## config.mk

```make
export PLATFORM = ihp-sg13g2
export DESIGN_NAME = ysyx_22040237_inst_fetch
export DESIGN_NICKNAME = d
export VERILOG_FILES = /design/src/rtl/ysyx_22040237_inst_fetch.sv
export SDC_FILE = /design/constraint.sdc
export NUM_CORES = 1
export LEC_CHECK = 0
export BUFFER_PORTS_ARGS = -buffer_cell sg13g2_buf_2
export CAP_MARGIN = 20
export CORE_UTILIZATION = 25
export CTS_CLUSTER_DIAMETER = 80
export DETAILED_ROUTE_END_ITERATION = 16
export GPL_TIMING_DRIVEN = 0
export PLACE_DENSITY = 0.53
export SLEW_MARGIN = 40
export SYNTH_ARGS = -nofsm -noshare
export SYNTH_HDL_FRONTEND = slang
export SYNTH_SLANG_ARGS = --single-unit
```

## constraint.sdc

```tcl
create_clock -name clk -period 7.3 [get_ports clk]
set_input_delay 1.095 -clock clk [delete_from_list [all_inputs] [get_ports clk]]
set_output_delay 1.095 -clock clk [all_outputs]
set_load 0.005 [all_outputs]
```

## src/rtl/ysyx_22040237_inst_fetch.sv

```systemverilog
// Instruction fetch: single-outstanding request sequencer feeding a 2-entry instruction FIFO.
// Redirects flush the FIFO and mark any in-flight request so that its response is dropped.
module ysyx_22040237_inst_fetch #(
    parameter logic [63:0] RESET_PC = 64'h0000_0000_8000_0000
) (
    input  logic        clk,
    input  logic        rst,
    input  logic        redirect_valid,
    input  logic [63:0] redirect_pc,
    output logic        req_valid,
    input  logic        req_ready,
    output logic [63:0] req_addr,
    input  logic        resp_valid,
    input  logic [31:0] resp_data,
    input  logic        resp_err,
    output logic        inst_valid,
    input  logic        inst_ready,
    output logic [31:0] inst_o,
    output logic [63:0] inst_pc,
    output logic        inst_fault
);
    typedef enum logic [1:0] {IDLE = 2'd0, REQ = 2'd1, WAIT = 2'd2, HALT = 2'd3} state_t;

    state_t      state_r;
    state_t      state_next_s;
    logic [63:0] fetch_pc_r;
    logic [63:0] req_addr_r;
    logic        drop_r;
    logic [63:0] fifo_pc_r    [2];
    logic [31:0] fifo_inst_r  [2];
    logic        fifo_fault_r [2];
    logic        rd_ptr_r;
    logic        wr_ptr_r;
    logic [1:0]  count_r;

    logic [63:0] redirect_addr_s;
    logic        handshake_s;
    logic        resp_take_s;
    logic        push_s;
    logic        pop_s;
    logic        issue_s;

    assign redirect_addr_s = redirect_pc & ~64'd3;
    assign handshake_s     = (state_r == REQ) && req_ready;
    assign resp_take_s     = (state_r == WAIT) && resp_valid;
    // A redirect discards a same-cycle response and overrides a same-cycle pop.
    assign push_s          = resp_take_s && !drop_r && !redirect_valid;
    assign pop_s           = (count_r != 2'd0) && inst_ready && !redirect_valid;
    assign issue_s         = (state_r == IDLE) && (state_next_s == REQ);

    // State register.
    always_ff @(posedge clk or posedge rst) begin
        if (rst) begin
            state_r <= IDLE;
        end else begin
            state_r <= state_next_s;
        end
    end

    // Next-state logic; IDLE only issues while FIFO has room for the reply.
    always_comb begin
        state_next_s = state_r;
        case (state_r)
            IDLE: begin
                if (redirect_valid || (count_r < 2'd2)) state_next_s = REQ;
                else                                    state_next_s = IDLE;
            end
            REQ: begin
                if (req_ready) state_next_s = WAIT;
                else           state_next_s = REQ;
            end
            WAIT: begin
                if (!resp_valid)            state_next_s = WAIT;
                else if (push_s && resp_err) state_next_s = HALT;
                else                        state_next_s = IDLE;
            end
            HALT: begin
                if (redirect_valid) state_next_s = IDLE;
                else                state_next_s = HALT;
            end
            default: state_next_s = IDLE;
        endcase
    end

    // Output decode: a request is presented only in REQ.
    always_comb begin
        req_valid = 1'b0;
        if (state_r == REQ) req_valid = 1'b1;
        else                req_valid = 1'b0;
    end

    // Fetch PC and the latched request address; the latter is frozen for the whole REQ phase.
    always_ff @(posedge clk or posedge rst) begin
        if (rst) begin
            fetch_pc_r <= RESET_PC;
            req_addr_r <= RESET_PC;
        end else begin
            if (redirect_valid)             fetch_pc_r <= redirect_addr_s;
            else if (handshake_s && !drop_r) fetch_pc_r <= fetch_pc_r + 64'd4;
            else                            fetch_pc_r <= fetch_pc_r;
            if (issue_s) req_addr_r <= redirect_valid ? redirect_addr_s : fetch_pc_r;
            else         req_addr_r <= req_addr_r;
        end
    end

    // Drop flag marks the single outstanding request as stale after a redirect.
    always_ff @(posedge clk or posedge rst) begin
        if (rst) begin
            drop_r <= 1'b0;
        end else if (resp_take_s) begin
            drop_r <= 1'b0;
        end else if (redirect_valid && ((state_r == REQ) || (state_r == WAIT))) begin
            drop_r <= 1'b1;
        end else begin
            drop_r <= drop_r;
        end
    end

    // Two-entry FIFO of {pc, inst, fault}; req_addr_r still holds the PC of the answered request.
    always_ff @(posedge clk or posedge rst) begin
        if (rst) begin
            fifo_pc_r[0]    <= 64'd0;
            fifo_pc_r[1]    <= 64'd0;
            fifo_inst_r[0]  <= 32'd0;
            fifo_inst_r[1]  <= 32'd0;
            fifo_fault_r[0] <= 1'b0;
            fifo_fault_r[1] <= 1'b0;
            rd_ptr_r        <= 1'b0;
            wr_ptr_r        <= 1'b0;
            count_r         <= 2'd0;
        end else if (redirect_valid) begin
            rd_ptr_r <= 1'b0;
            wr_ptr_r <= 1'b0;
            count_r  <= 2'd0;
        end else begin
            if (push_s) begin
                fifo_pc_r[wr_ptr_r]    <= req_addr_r;
                fifo_inst_r[wr_ptr_r]  <= resp_data;
                fifo_fault_r[wr_ptr_r] <= resp_err;
                wr_ptr_r               <= ~wr_ptr_r;
            end
            if (pop_s) rd_ptr_r <= ~rd_ptr_r;
            case ({push_s, pop_s})
                2'b10:   count_r <= count_r + 2'd1;
                2'b01:   count_r <= count_r - 2'd1;
                default: count_r <= count_r;
            endcase
        end
    end

    assign req_addr   = req_addr_r;
    assign inst_valid = (count_r != 2'd0);
    assign inst_o     = fifo_inst_r[rd_ptr_r];
    assign inst_pc    = fifo_pc_r[rd_ptr_r];
    assign inst_fault = fifo_fault_r[rd_ptr_r];

endmodule

```

==> impl_table.tex, run 1 <==
\begin{tabular}{lr}
\hline
Metric & Value \\
\hline
\multicolumn{2}{l}{\textbf{Synth}} \\
\quad Cell types occupying the most area after synthesis & sg13g2\_dfrbpq\_1 57\%, sg13g2\_mux2\_1 19\%, sg13g2\_nand2\_1 4.4\% \\
\quad Portion of the post-synthesis area used by sequential elements & 56.9\% \\
\quad Dominant cell by count in the synthesized netlist & sg13g2\_dfrbpq\_1 \\
\quad Number of synthesized register bits & 324 \\
\quad Most used flip-flop cell after synthesis & sg13g2\_dfrbpq\_1 \\
\quad Proportion of netlist area held by the largest area contributor & 56.9\% \\
\quad Most frequent cells after synthesis & 324 x sg13g2\_dfrbpq\_1, 293 x sg13g2\_mux2\_1, 168 x sg13g2\_nand2\_1 \\
\quad Syn Nets & 1,435 \\
\quad Mapped Cells & 1,332 \\
\quad Number of distinct library cells after synthesis & 33 \\
\quad Area of the mapped netlist & 27,900 um2 \\
\quad Avg Synthesized Cell Area & 20.9 um2 \\
\quad Biggest area consumer among synthesized cells & sg13g2\_dfrbpq\_1 \\
\quad Synth warnings & 1 \\
\multicolumn{2}{l}{\textbf{Power}} \\
\quad PwrDens & 176 nW/um2 \\
\quad Post-route total power & 5.97 mW \\
\quad Leakage power & 5030 nW \\
\quad Worst supply voltage drop on vdd & 2.53 mV \\
\multicolumn{2}{l}{\textbf{Die}} \\
\quad Die width & 369 um \\
\quad Num ports & 266 \\
\quad FP Rows & 88 \\
\quad Core Box Area & 111,000 um2 \\
\quad Die area & 136,000 um2 \\
\quad Number of well taps & 0 \\
\quad Starting density of the core & 25.1\% \\
\quad DIE HEIGHT & 369 um \\
\multicolumn{2}{l}{\textbf{Finish}} \\
\quad Number of nets in the layout & 1,879 \\
\quad Filler cells & 7,226 \\
\quad Post-Layout Cell Count & 1,790 \\
\quad Antenna fix cells & 0 \\
\quad Synthesis-to-layout area growth & 21.8\% \\
\quad Utilization after layout & 30.6\% \\
\quad Fraction of final layout cells with drive strength greater than 1 & 21.1\% \\
\multicolumn{2}{l}{\textbf{Timing}} \\
\quad Min Tclk post-route & 3.13 ns \\
\quad Top achievable clock speed & 0.320 GHz \\
\quad Worst Tran Pin Value & 0.450 ns \\
\quad Period Utilization, post-route & 42.8\% \\
\quad Unrepaired setup endpoints after global routing & false \\
\quad Final-report hold violation count & 0 \\
\quad Max transition margin & 82.1\% \\
\quad Count of final setup violators & 0 \\
\quad Crit path setup slack, layout & 4.17 ns \\
\quad Final number of max-transition violations & 0 \\
\quad Max-fanout violation count & 0 \\
\quad Worst clock skew on the final layout & 0.00672 ns \\
\multicolumn{2}{l}{\textbf{Clocking}} \\
\quad Number of gates given a new drive strength after cts & 0 \\
\quad CTS H-tree lvls & 3 \\
\quad TritonCTS clock tree & built \\
\quad Later-pin clock latency in the skew report & 0.29 ns \\
\quad CTS buffer count & 53 \\
\quad Setup bufs post-CTS & 0 \\
\quad CTS Sinks & 324 \\
\quad Buffers from clock root to sink, at most & 3 \\
\quad Buffer cell driving the clock tree root & sg13g2\_buf\_16 \\
\quad Hold bufs inserted after CTS & 0 \\
\quad Clock transition at the registers of the reported paths & 0.03 ns \\
\multicolumn{2}{l}{\textbf{Placed design}} \\
\quad HPWL after detailed placement & 62,100 um \\
\quad Number of placed instances with taps included & 1,721 \\
\quad RePlAce Congestion & 0.515 \\
\quad Worst slack, placed & 4.07 ns \\
\quad PortBufs & 263 \\
\multicolumn{2}{l}{\textbf{Setup path}} \\
\quad Biggest fanout along the worst timing path & 8 \\
\quad Cell-by-cell listing of the critical path & buf\_1 > buf\_1 > buf\_1 > buf\_1 > buf\_1 > mux2\_1 > buf\_2 \\
\quad Worst Setup End Kind & primary output \\
\quad Required time of the critical path & 6.20 ns \\
\quad Worst path max stage delay & 0.32 ns \\
\quad Crit path launch type & register \\
\quad Critical path start-end classification & reg -> out \\
\quad Slowest cell on the critical path & sg13g2\_buf\_1 \\
\quad Most prevalent standard cell on the critical path & sg13g2\_buf\_1 \\
\quad CP arrival & 2.03 ns \\
\multicolumn{2}{l}{\textbf{Detailed routing}} \\
\quad Via count & 11,362 \\
\quad Total wire length & 77,000 um \\
\quad Router iterations before antenna repair & 5 \\
\quad Average wire per standard cell & 43.0 um \\
\quad Antenna violation net count after detailed routing & 0 \\
\quad Post-route DRC & 0 \\
\quad Drt first-iter violations & 444 \\
\quad Vias/cell & 6.35 \\
\multicolumn{2}{l}{\textbf{GRT}} \\
\quad Largest net degree at the start of global routing & 9 \\
\quad Via count of the first global-routing pass & 12,671 \\
\quad Overall routing resource usage & 7.31\% \\
\quad Global-route wire length before repair & 109,000 um \\
\quad Final global-route overflow total & 0 \\
\quad Antenna violations before repair & 0 \\
\multicolumn{2}{l}{\textbf{Worst hold path}} \\
\quad Worst min-delay path category & reg -> reg \\
\multicolumn{2}{l}{\textbf{Run status}} \\
\quad Status & finished, final reports clean \\
\multicolumn{2}{l}{\textbf{Job}} \\
\quad Max Cap Violations & 0 \\
\hline
\end{tabular}
## where the power goes
part	internal [mW]	switching, mW	total (mW)
Combinational	0.512	0.472	0.985
Sequential	2.96	0.225	3.19
Clock	1.20	0.593	1.80
## per-layer routing
| metal | vias up | wire (um) | global-route usage (%) |
|---|---|---|---|
| Metal5 | - | 0 | 0 |
| Metal1 | 5783 | - | - |
| Metal3 | 182 | 36000 | 12.3 |
| Metal4 | 0 | 2080 | 0.398 |
| Metal2 | 5397 | 39000 | 17.0 |
## path summary, 6_finish.rpt
path | slack [ns] | endpoint | startpoint | cells past startpoint
worst max-delay path | 4.17 | inst_pc[62] | rd_ptr_r$_DFFE_PP0P_ | 7
worst min-delay path | 0.31 | fifo_pc_r[31]$_DFFE_PP0P_ | fifo_pc_r[31]$_DFFE_PP0P_ | 2
worst max register to register | 5.05 | fifo_inst_r[47]$_DFFE_PP0P_ | state_r[1]$_DFF_PP0_ | 11
worst min register to register | 0.31 | fifo_pc_r[31]$_DFFE_PP0P_ | fifo_pc_r[31]$_DFFE_PP0P_ | 2
max in group asynchronous | 4.82 | req_addr[51]$_DFFE_PP0P_ | rst | 8
min in group asynchronous | 1.47 | req_addr[22]$_DFFE_PP0P_ | rst | 4
## flip-flops by register name (all words and copies together) (netlist names)
| name | flops |
|---|---|
| count_r | 2 |
| drop_r | 1 |
| fetch_pc_r | 62 |
| req_addr | 63 |
| fifo_fault_r | 2 |
| state_r | 2 |
| wr_ptr_r | 1 |
| fifo_inst_r | 64 |
| rd_ptr_r | 1 |
| fifo_pc_r | 126 |
## critical path: cells and delay by family, from the launching register on
kind	cells	cell delay (ns)
muxes	1	0.24
DFF	1	0.16
buffers and inverters	6	1.33
## logic make-up (layout without fill, tap and decap cells)
logic type,count (synthesis),after routing,share of synthesized area (%)
xor+xnor,49,49,2.55
buf+inv,127,585,4.31
mux,293,293,19.1
simple gates,379,379,11.7
flops,324,324,56.9
compound gates,160,160,5.49
## area by class of cell
type                       count  area [um2]  area share (%)
sequential                   324       15900            46.7
clock buffer                  62        2730            8.02
timing repair buffer         389        3300            9.72
clock inverter                 7        43.5           0.128
inverter                      35         196           0.577
buffer                        92        1010            2.96
multi-input combinational    881       10800            31.9
## through the flow
| step | cell area, um2 | setup TNS, ns | hold WS (ns) |
|---|---|---|---|
| after floorplan | 27900 | 0 | 0.260 |
| after global placement | 30300 | -573.47 | 0.294 |
| after detailed placement | 31200 | 0 | 0.300 |
| after CTS | 34000 | 0 | 0.308 |
| after global routing | 34000 | 0 | 0.321 |
| final | 34000 | 0 | 0.305 |
## placed cells by master, fill, tap and decap left out, types with 15 or more instances in the layout
| cell | n |
|---|---|
| sg13g2_a21oi_1 | 32 |
| sg13g2_and2_1 | 52 |
| sg13g2_buf_1 | 182 |
| sg13g2_buf_16 | 58 |
| sg13g2_buf_2 | 269 |
| sg13g2_buf_4 | 18 |
| sg13g2_buf_8 | 16 |
| sg13g2_dfrbpq_1 | 324 |
| sg13g2_inv_1 | 40 |
| sg13g2_mux2_1 | 293 |
| sg13g2_nand2_1 | 168 |
| sg13g2_nand3_1 | 20 |
| sg13g2_nand4_1 | 17 |
| sg13g2_nor2_1 | 34 |
| sg13g2_nor3_1 | 28 |
| sg13g2_nor4_1 | 15 |
| sg13g2_o21ai_1 | 107 |
| sg13g2_xnor2_1 | 29 |
| sg13g2_xor2_1 | 20 |
(Power assumes the default switching activity.)
==> run 2, diff against run 1 <==
- ABC_AREA: default -> 1
- PLACE_DENSITY: 0.53 -> 0.54
- clock period: 7.3 -> 2.8 ns (I/O delays scaled with it)
==> run 2 against run 1 <==
Compared with the run above:
- die area is 0.87% higher
- area after synthesis is 0.96% higher
- flip-flop and latch count stayed put
- total power grew to 2.7 times the previous value
- utilization is 0.20 points higher
- via count is 22% higher
- non-clock buffer count is 38 higher
- clock power grew to 2.5 times the previous value
- first-iteration DRC count is 66% higher
- routed wire length is 15% higher
- critical endpoint is now fetch_pc_r[18]$_DFFE_PP0P_
==> impl_table.tex, run 2 <==
\begin{tabular}{lr}
\hline
Metric & Value \\
\hline
\multicolumn{2}{l}{\textbf{Run status}} \\
\quad Status & finished, final reports clean \\
\multicolumn{2}{l}{\textbf{Finish}} \\
\quad Utilization after layout & 30.8\% (+0.20 points) \\
\quad Highest-count cells in the layout ignoring fill and taps & 366 x sg13g2\_nand2\_1, 338 x sg13g2\_o21ai\_1, 324 x sg13g2\_dfrbpq\_1 \\
\quad Commonest non-fill, non-tap cell in the layout & sg13g2\_nand2\_1 \\
\quad Antenna fix cells & 0 (unchanged) \\
\quad Number of nets in the layout & 2,316 (+23\%) \\
\quad Post-Layout Cell Count & 2,223 (+24\%) \\
\quad Number of flip-flops in the largest register & 126 (unchanged) \\
\quad Fraction of final layout cells with drive strength greater than 1 & 16.3\% (-4.8 points) \\
\quad Top reg by flops & fifo\_pc\_r \\
\quad Synthesis-to-layout area growth & 21.9\% \\
\multicolumn{2}{l}{\textbf{Synth}} \\
\quad Proportion of netlist area held by the largest area contributor & 56.4\% (-0.54 points) \\
\quad Biggest area consumer among synthesized cells & sg13g2\_dfrbpq\_1 \\
\quad Most used flip-flop cell after synthesis & sg13g2\_dfrbpq\_1 \\
\quad Portion of the post-synthesis area used by sequential elements & 56.4\% (-0.54 points) \\
\quad Mapped Cells & 1,745 (+31\%) \\
\quad Most frequent cells after synthesis & 366 x sg13g2\_nand2\_1, 338 x sg13g2\_o21ai\_1, 324 x sg13g2\_dfrbpq\_1 \\
\quad Cell types occupying the most area after synthesis & sg13g2\_dfrbpq\_1 56\%, sg13g2\_o21ai\_1 11\%, sg13g2\_nand2\_1 9.4\% \\
\quad Area of the mapped netlist & 28,200 um2 (+0.96\%) \\
\quad Number of distinct library cells after synthesis & 27 (-18\%) \\
\quad Synth warnings & 1 (unchanged) \\
\quad Syn Nets & 1,848 (+29\%) \\
\quad Avg Synthesized Cell Area & 16.1 um2 (-23\%) \\
\quad Number of synthesized register bits & 324 (unchanged) \\
\quad Dominant cell by count in the synthesized netlist & sg13g2\_nand2\_1 \\
\multicolumn{2}{l}{\textbf{Placed design}} \\
\quad Worst slack, placed & -0.368 ns (-4.44 ns) \\
\quad RePlAce Congestion & 0.501 (-2.7\%) \\
\quad HPWL after detailed placement & 72,000 um (+16\%) \\
\quad Number of placed instances with taps included & 2,159 (+25\%) \\
\quad PortBufs & 263 (unchanged) \\
\multicolumn{2}{l}{\textbf{Timing}} \\
\quad Max transition margin & 83.3\% (+1.3 points) \\
\quad Final-report hold violation count & 0 (unchanged) \\
\quad Min Tclk post-route & 2.71 ns \\
\quad Accumulated negative setup slack & 0 ns (unchanged) \\
\quad Max-fanout violation count & 0 (unchanged) \\
\quad Crit path setup slack, layout & 0.0933 ns (-4.08 ns) \\
\quad Final number of max-transition violations & 0 (unchanged) \\
\quad Worst clock skew on the final layout & 0.00936 ns (+0.00265 ns) \\
\quad Top achievable clock speed & 0.369 GHz \\
\quad Worst Tran Pin Value & 0.418 ns (-0.0320 ns) \\
\quad Count of final setup violators & 0 (unchanged) \\
\quad Unrepaired setup endpoints after global routing & false \\
\quad Period Utilization, post-route & 96.7\% \\
\multicolumn{2}{l}{\textbf{Power}} \\
\quad PwrDens & 476 nW/um2 (+170\%) \\
\quad Leakage power & 4990 nW (-0.77\%) \\
\quad Post-route total power & 16.3 mW (+170\%) \\
\quad Worst supply voltage drop on vdd & 9.92 mV (+290\%) \\
\multicolumn{2}{l}{\textbf{Clocking}} \\
\quad Later-pin clock latency in the skew report & 0.29 ns (about the same) \\
\quad Buffers from clock root to sink, at most & 3 (unchanged) \\
\quad CTS Sinks & 324 (unchanged) \\
\quad Clock transition at the registers of the reported paths & 0.03 ns (about the same) \\
\quad CTS H-tree lvls & 3 (unchanged) \\
\quad CTS buffer count & 52 (-1.9\%) \\
\quad Buffer cell driving the clock tree root & sg13g2\_buf\_16 \\
\quad Setup bufs post-CTS & 0 (unchanged) \\
\quad TritonCTS clock tree & built \\
\multicolumn{2}{l}{\textbf{GRT}} \\
\quad Via count of the first global-routing pass & 14,527 (+15\%) \\
\quad Final global-route overflow total & 0 (unchanged) \\
\quad Global-route wire length before repair & 123,000 um (+12\%) \\
\quad Antenna violations before repair & 0 (unchanged) \\
\quad Overall routing resource usage & 8.20\% (+0.89 points) \\
\quad Largest net degree at the start of global routing & 9 (unchanged) \\
\multicolumn{2}{l}{\textbf{Die}} \\
\quad FP Rows & 88 (unchanged) \\
\quad Die area & 137,000 um2 (+0.87\%) \\
\quad Die width & 371 um (+0.43\%) \\
\quad Core Box Area & 111,000 um2 (+0.43\%) \\
\quad DIE HEIGHT & 371 um (+0.43\%) \\
\quad Starting density of the core & 25.3\% (+0.13 points) \\
\quad Num ports & 266 (unchanged) \\
\quad Number of well taps & 0 (unchanged) \\
\multicolumn{2}{l}{\textbf{Detailed routing}} \\
\quad Total wire length & 88,300 um (+15\%) \\
\quad Average wire per standard cell & 39.7 um (-7.7\%) \\
\quad Router iterations before antenna repair & 4 (-1) \\
\quad Via count & 13,839 (+22\%) \\
\quad Antenna violation net count after detailed routing & 0 (unchanged) \\
\quad Drt first-iter violations & 738 (+66\%) \\
\quad Vias/cell & 6.23 (-1.9\%) \\
\quad Post-route DRC & 0 (unchanged) \\
\multicolumn{2}{l}{\textbf{Setup path}} \\
\quad Worst Setup End Kind & register \\
\quad Critical path start-end classification & in -> reg \\
\quad Kind of cell adding the most delay to the critical path & buffers and inverters \\
\quad Slowest cell on the critical path & sg13g2\_buf\_1 \\
\quad Cell-by-cell listing of the critical path & buf\_2 > buf\_1 > buf\_2 > buf\_1 > buf\_1 > buf\_1 > buf\_1 > buf\_1 > buf\_1 > o21ai\_1 > o21ai\_1 > a22oi\_1 \\
\quad Most prevalent standard cell on the critical path & sg13g2\_buf\_1 \\
\quad CP arrival & 2.86 ns (+0.83 ns) \\
\quad Buffers plus inverters on the worst setup path & 9 (+3) \\
\quad Biggest fanout along the worst timing path & 8 (unchanged) \\
\quad Crit path launch type & input port \\
\quad Required time of the critical path & 2.95 ns (-3.25 ns) \\
\quad Worst path max stage delay & 0.31 ns (about the same) \\
\multicolumn{2}{l}{\textbf{Job}} \\
\quad Max Cap Violations & 0 (unchanged) \\
\multicolumn{2}{l}{\textbf{Worst hold path}} \\
\quad Worst min-delay path category & reg -> reg \\
\hline
\end{tabular}
-- run 2: changes by cell type after synthesis, moves of 19 or more --
cell            delta
sg13g2_and2_1     -52
sg13g2_xor2_1     -19
sg13g2_mux2_1    -191
sg13g2_nand2_1   +198
sg13g2_nor2_1     +62
sg13g2_buf_1      +40
sg13g2_a21oi_1    +55
sg13g2_nand3_1    +21
sg13g2_inv_1     +161
sg13g2_xnor2_1    -28
sg13g2_o21ai_1   +231
-- run 2: routing by layer --
layer   GRT usage [%]  routed length (um)  share of wire (%)
Metal2           19.0               43900                 50
Metal3           13.8               41600                 47
Metal4          0.435                2760                3.1
Metal5              0                  21              0.024
-- run 2: kinds of logic (layout without fill, tap and decap cells) --
| family | Yosys count | count (layout) | synth area share (%) |
|---|---|---|---|
| AOI/OAI and AO/OA | 435 | 435 | 14.1 |
| and+or+nand+nor | 579 | 579 | 16.2 |
| DFF | 324 | 324 | 56.4 |
| buffers and inverters | 303 | 781 | 6.69 |
| muxes | 102 | 102 | 6.57 |
| xor gates and xnor gates | 2 | 2 | 0.103 |
-- run 2: power breakdown --
| group | switching (mW) | internal (mW) |
|---|---|---|
| registers | 0.524 | 7.97 |
| clock network | 1.52 | 3.02 |
| logic | 1.96 | 1.34 |
| total | 4.00 | 12.3 |
-- run 2: worst paths after layout --
kind	from	endpoint	slack [ns]	cells after the start
setup / recovery	redirect_valid	fetch_pc_r[18]$_DFFE_PP0P_	0.09	12
hold / removal	fifo_pc_r[79]$_DFFE_PP0P_	fifo_pc_r[79]$_DFFE_PP0P_	0.28	2
setup reg to reg	state_r[0]$_DFF_PP0_	fetch_pc_r[35]$_DFFE_PP0P_	0.64	11
hold reg to reg	fifo_pc_r[79]$_DFFE_PP0P_	fifo_pc_r[79]$_DFFE_PP0P_	0.28	2
max in group asynchronous	rst	fifo_pc_r[126]$_DFFE_PP0P_	1.26	7
min in group asynchronous	rst	req_addr[49]$_DFFE_PP0P_	0.69	4
-- run 2: per-stage QoR --
| stage | cell area [um2] | hold slack [ns] |
|---|---|---|
| 5_1_grt | 34300 | 0.241 |
| 4_1_cts | 34300 | 0.241 |
| 3_5_place_dp | 31700 | 0.280 |
| 6_report | 34300 | 0.285 |
| 3_3_place_gp | 30600 | 0.277 |
| 2_1_floorplan | 28200 | 0.268 |
-- run 2: final cells by class --
type                       instances  area, um2
multi-input combinational       1118      10400
sequential                       324      15900
timing repair buffer             414       3490
buffer                           105        800
fill                            7469      77100
clock inverter                     6       47.2
clock buffer                      58       2630
inverter                         198       1090
-- run 2: worst min-delay path: stages (launching register included) --
cell and delay (ns):
sg13g2_dfrbpq_1 0.17, sg13g2_nand2_1 0.04, sg13g2_o21ai_1 0.04
-- run 2: repair_timing --
| item | CTS | global route |
|---|---|---|
| hold buffers | 0 | 0 |
| setup endpoints to repair | 1 | 7 |
| pin swaps | 0 | 0 |
| resized for setup | 1 | 1 |
| cloned | 0 | 0 |
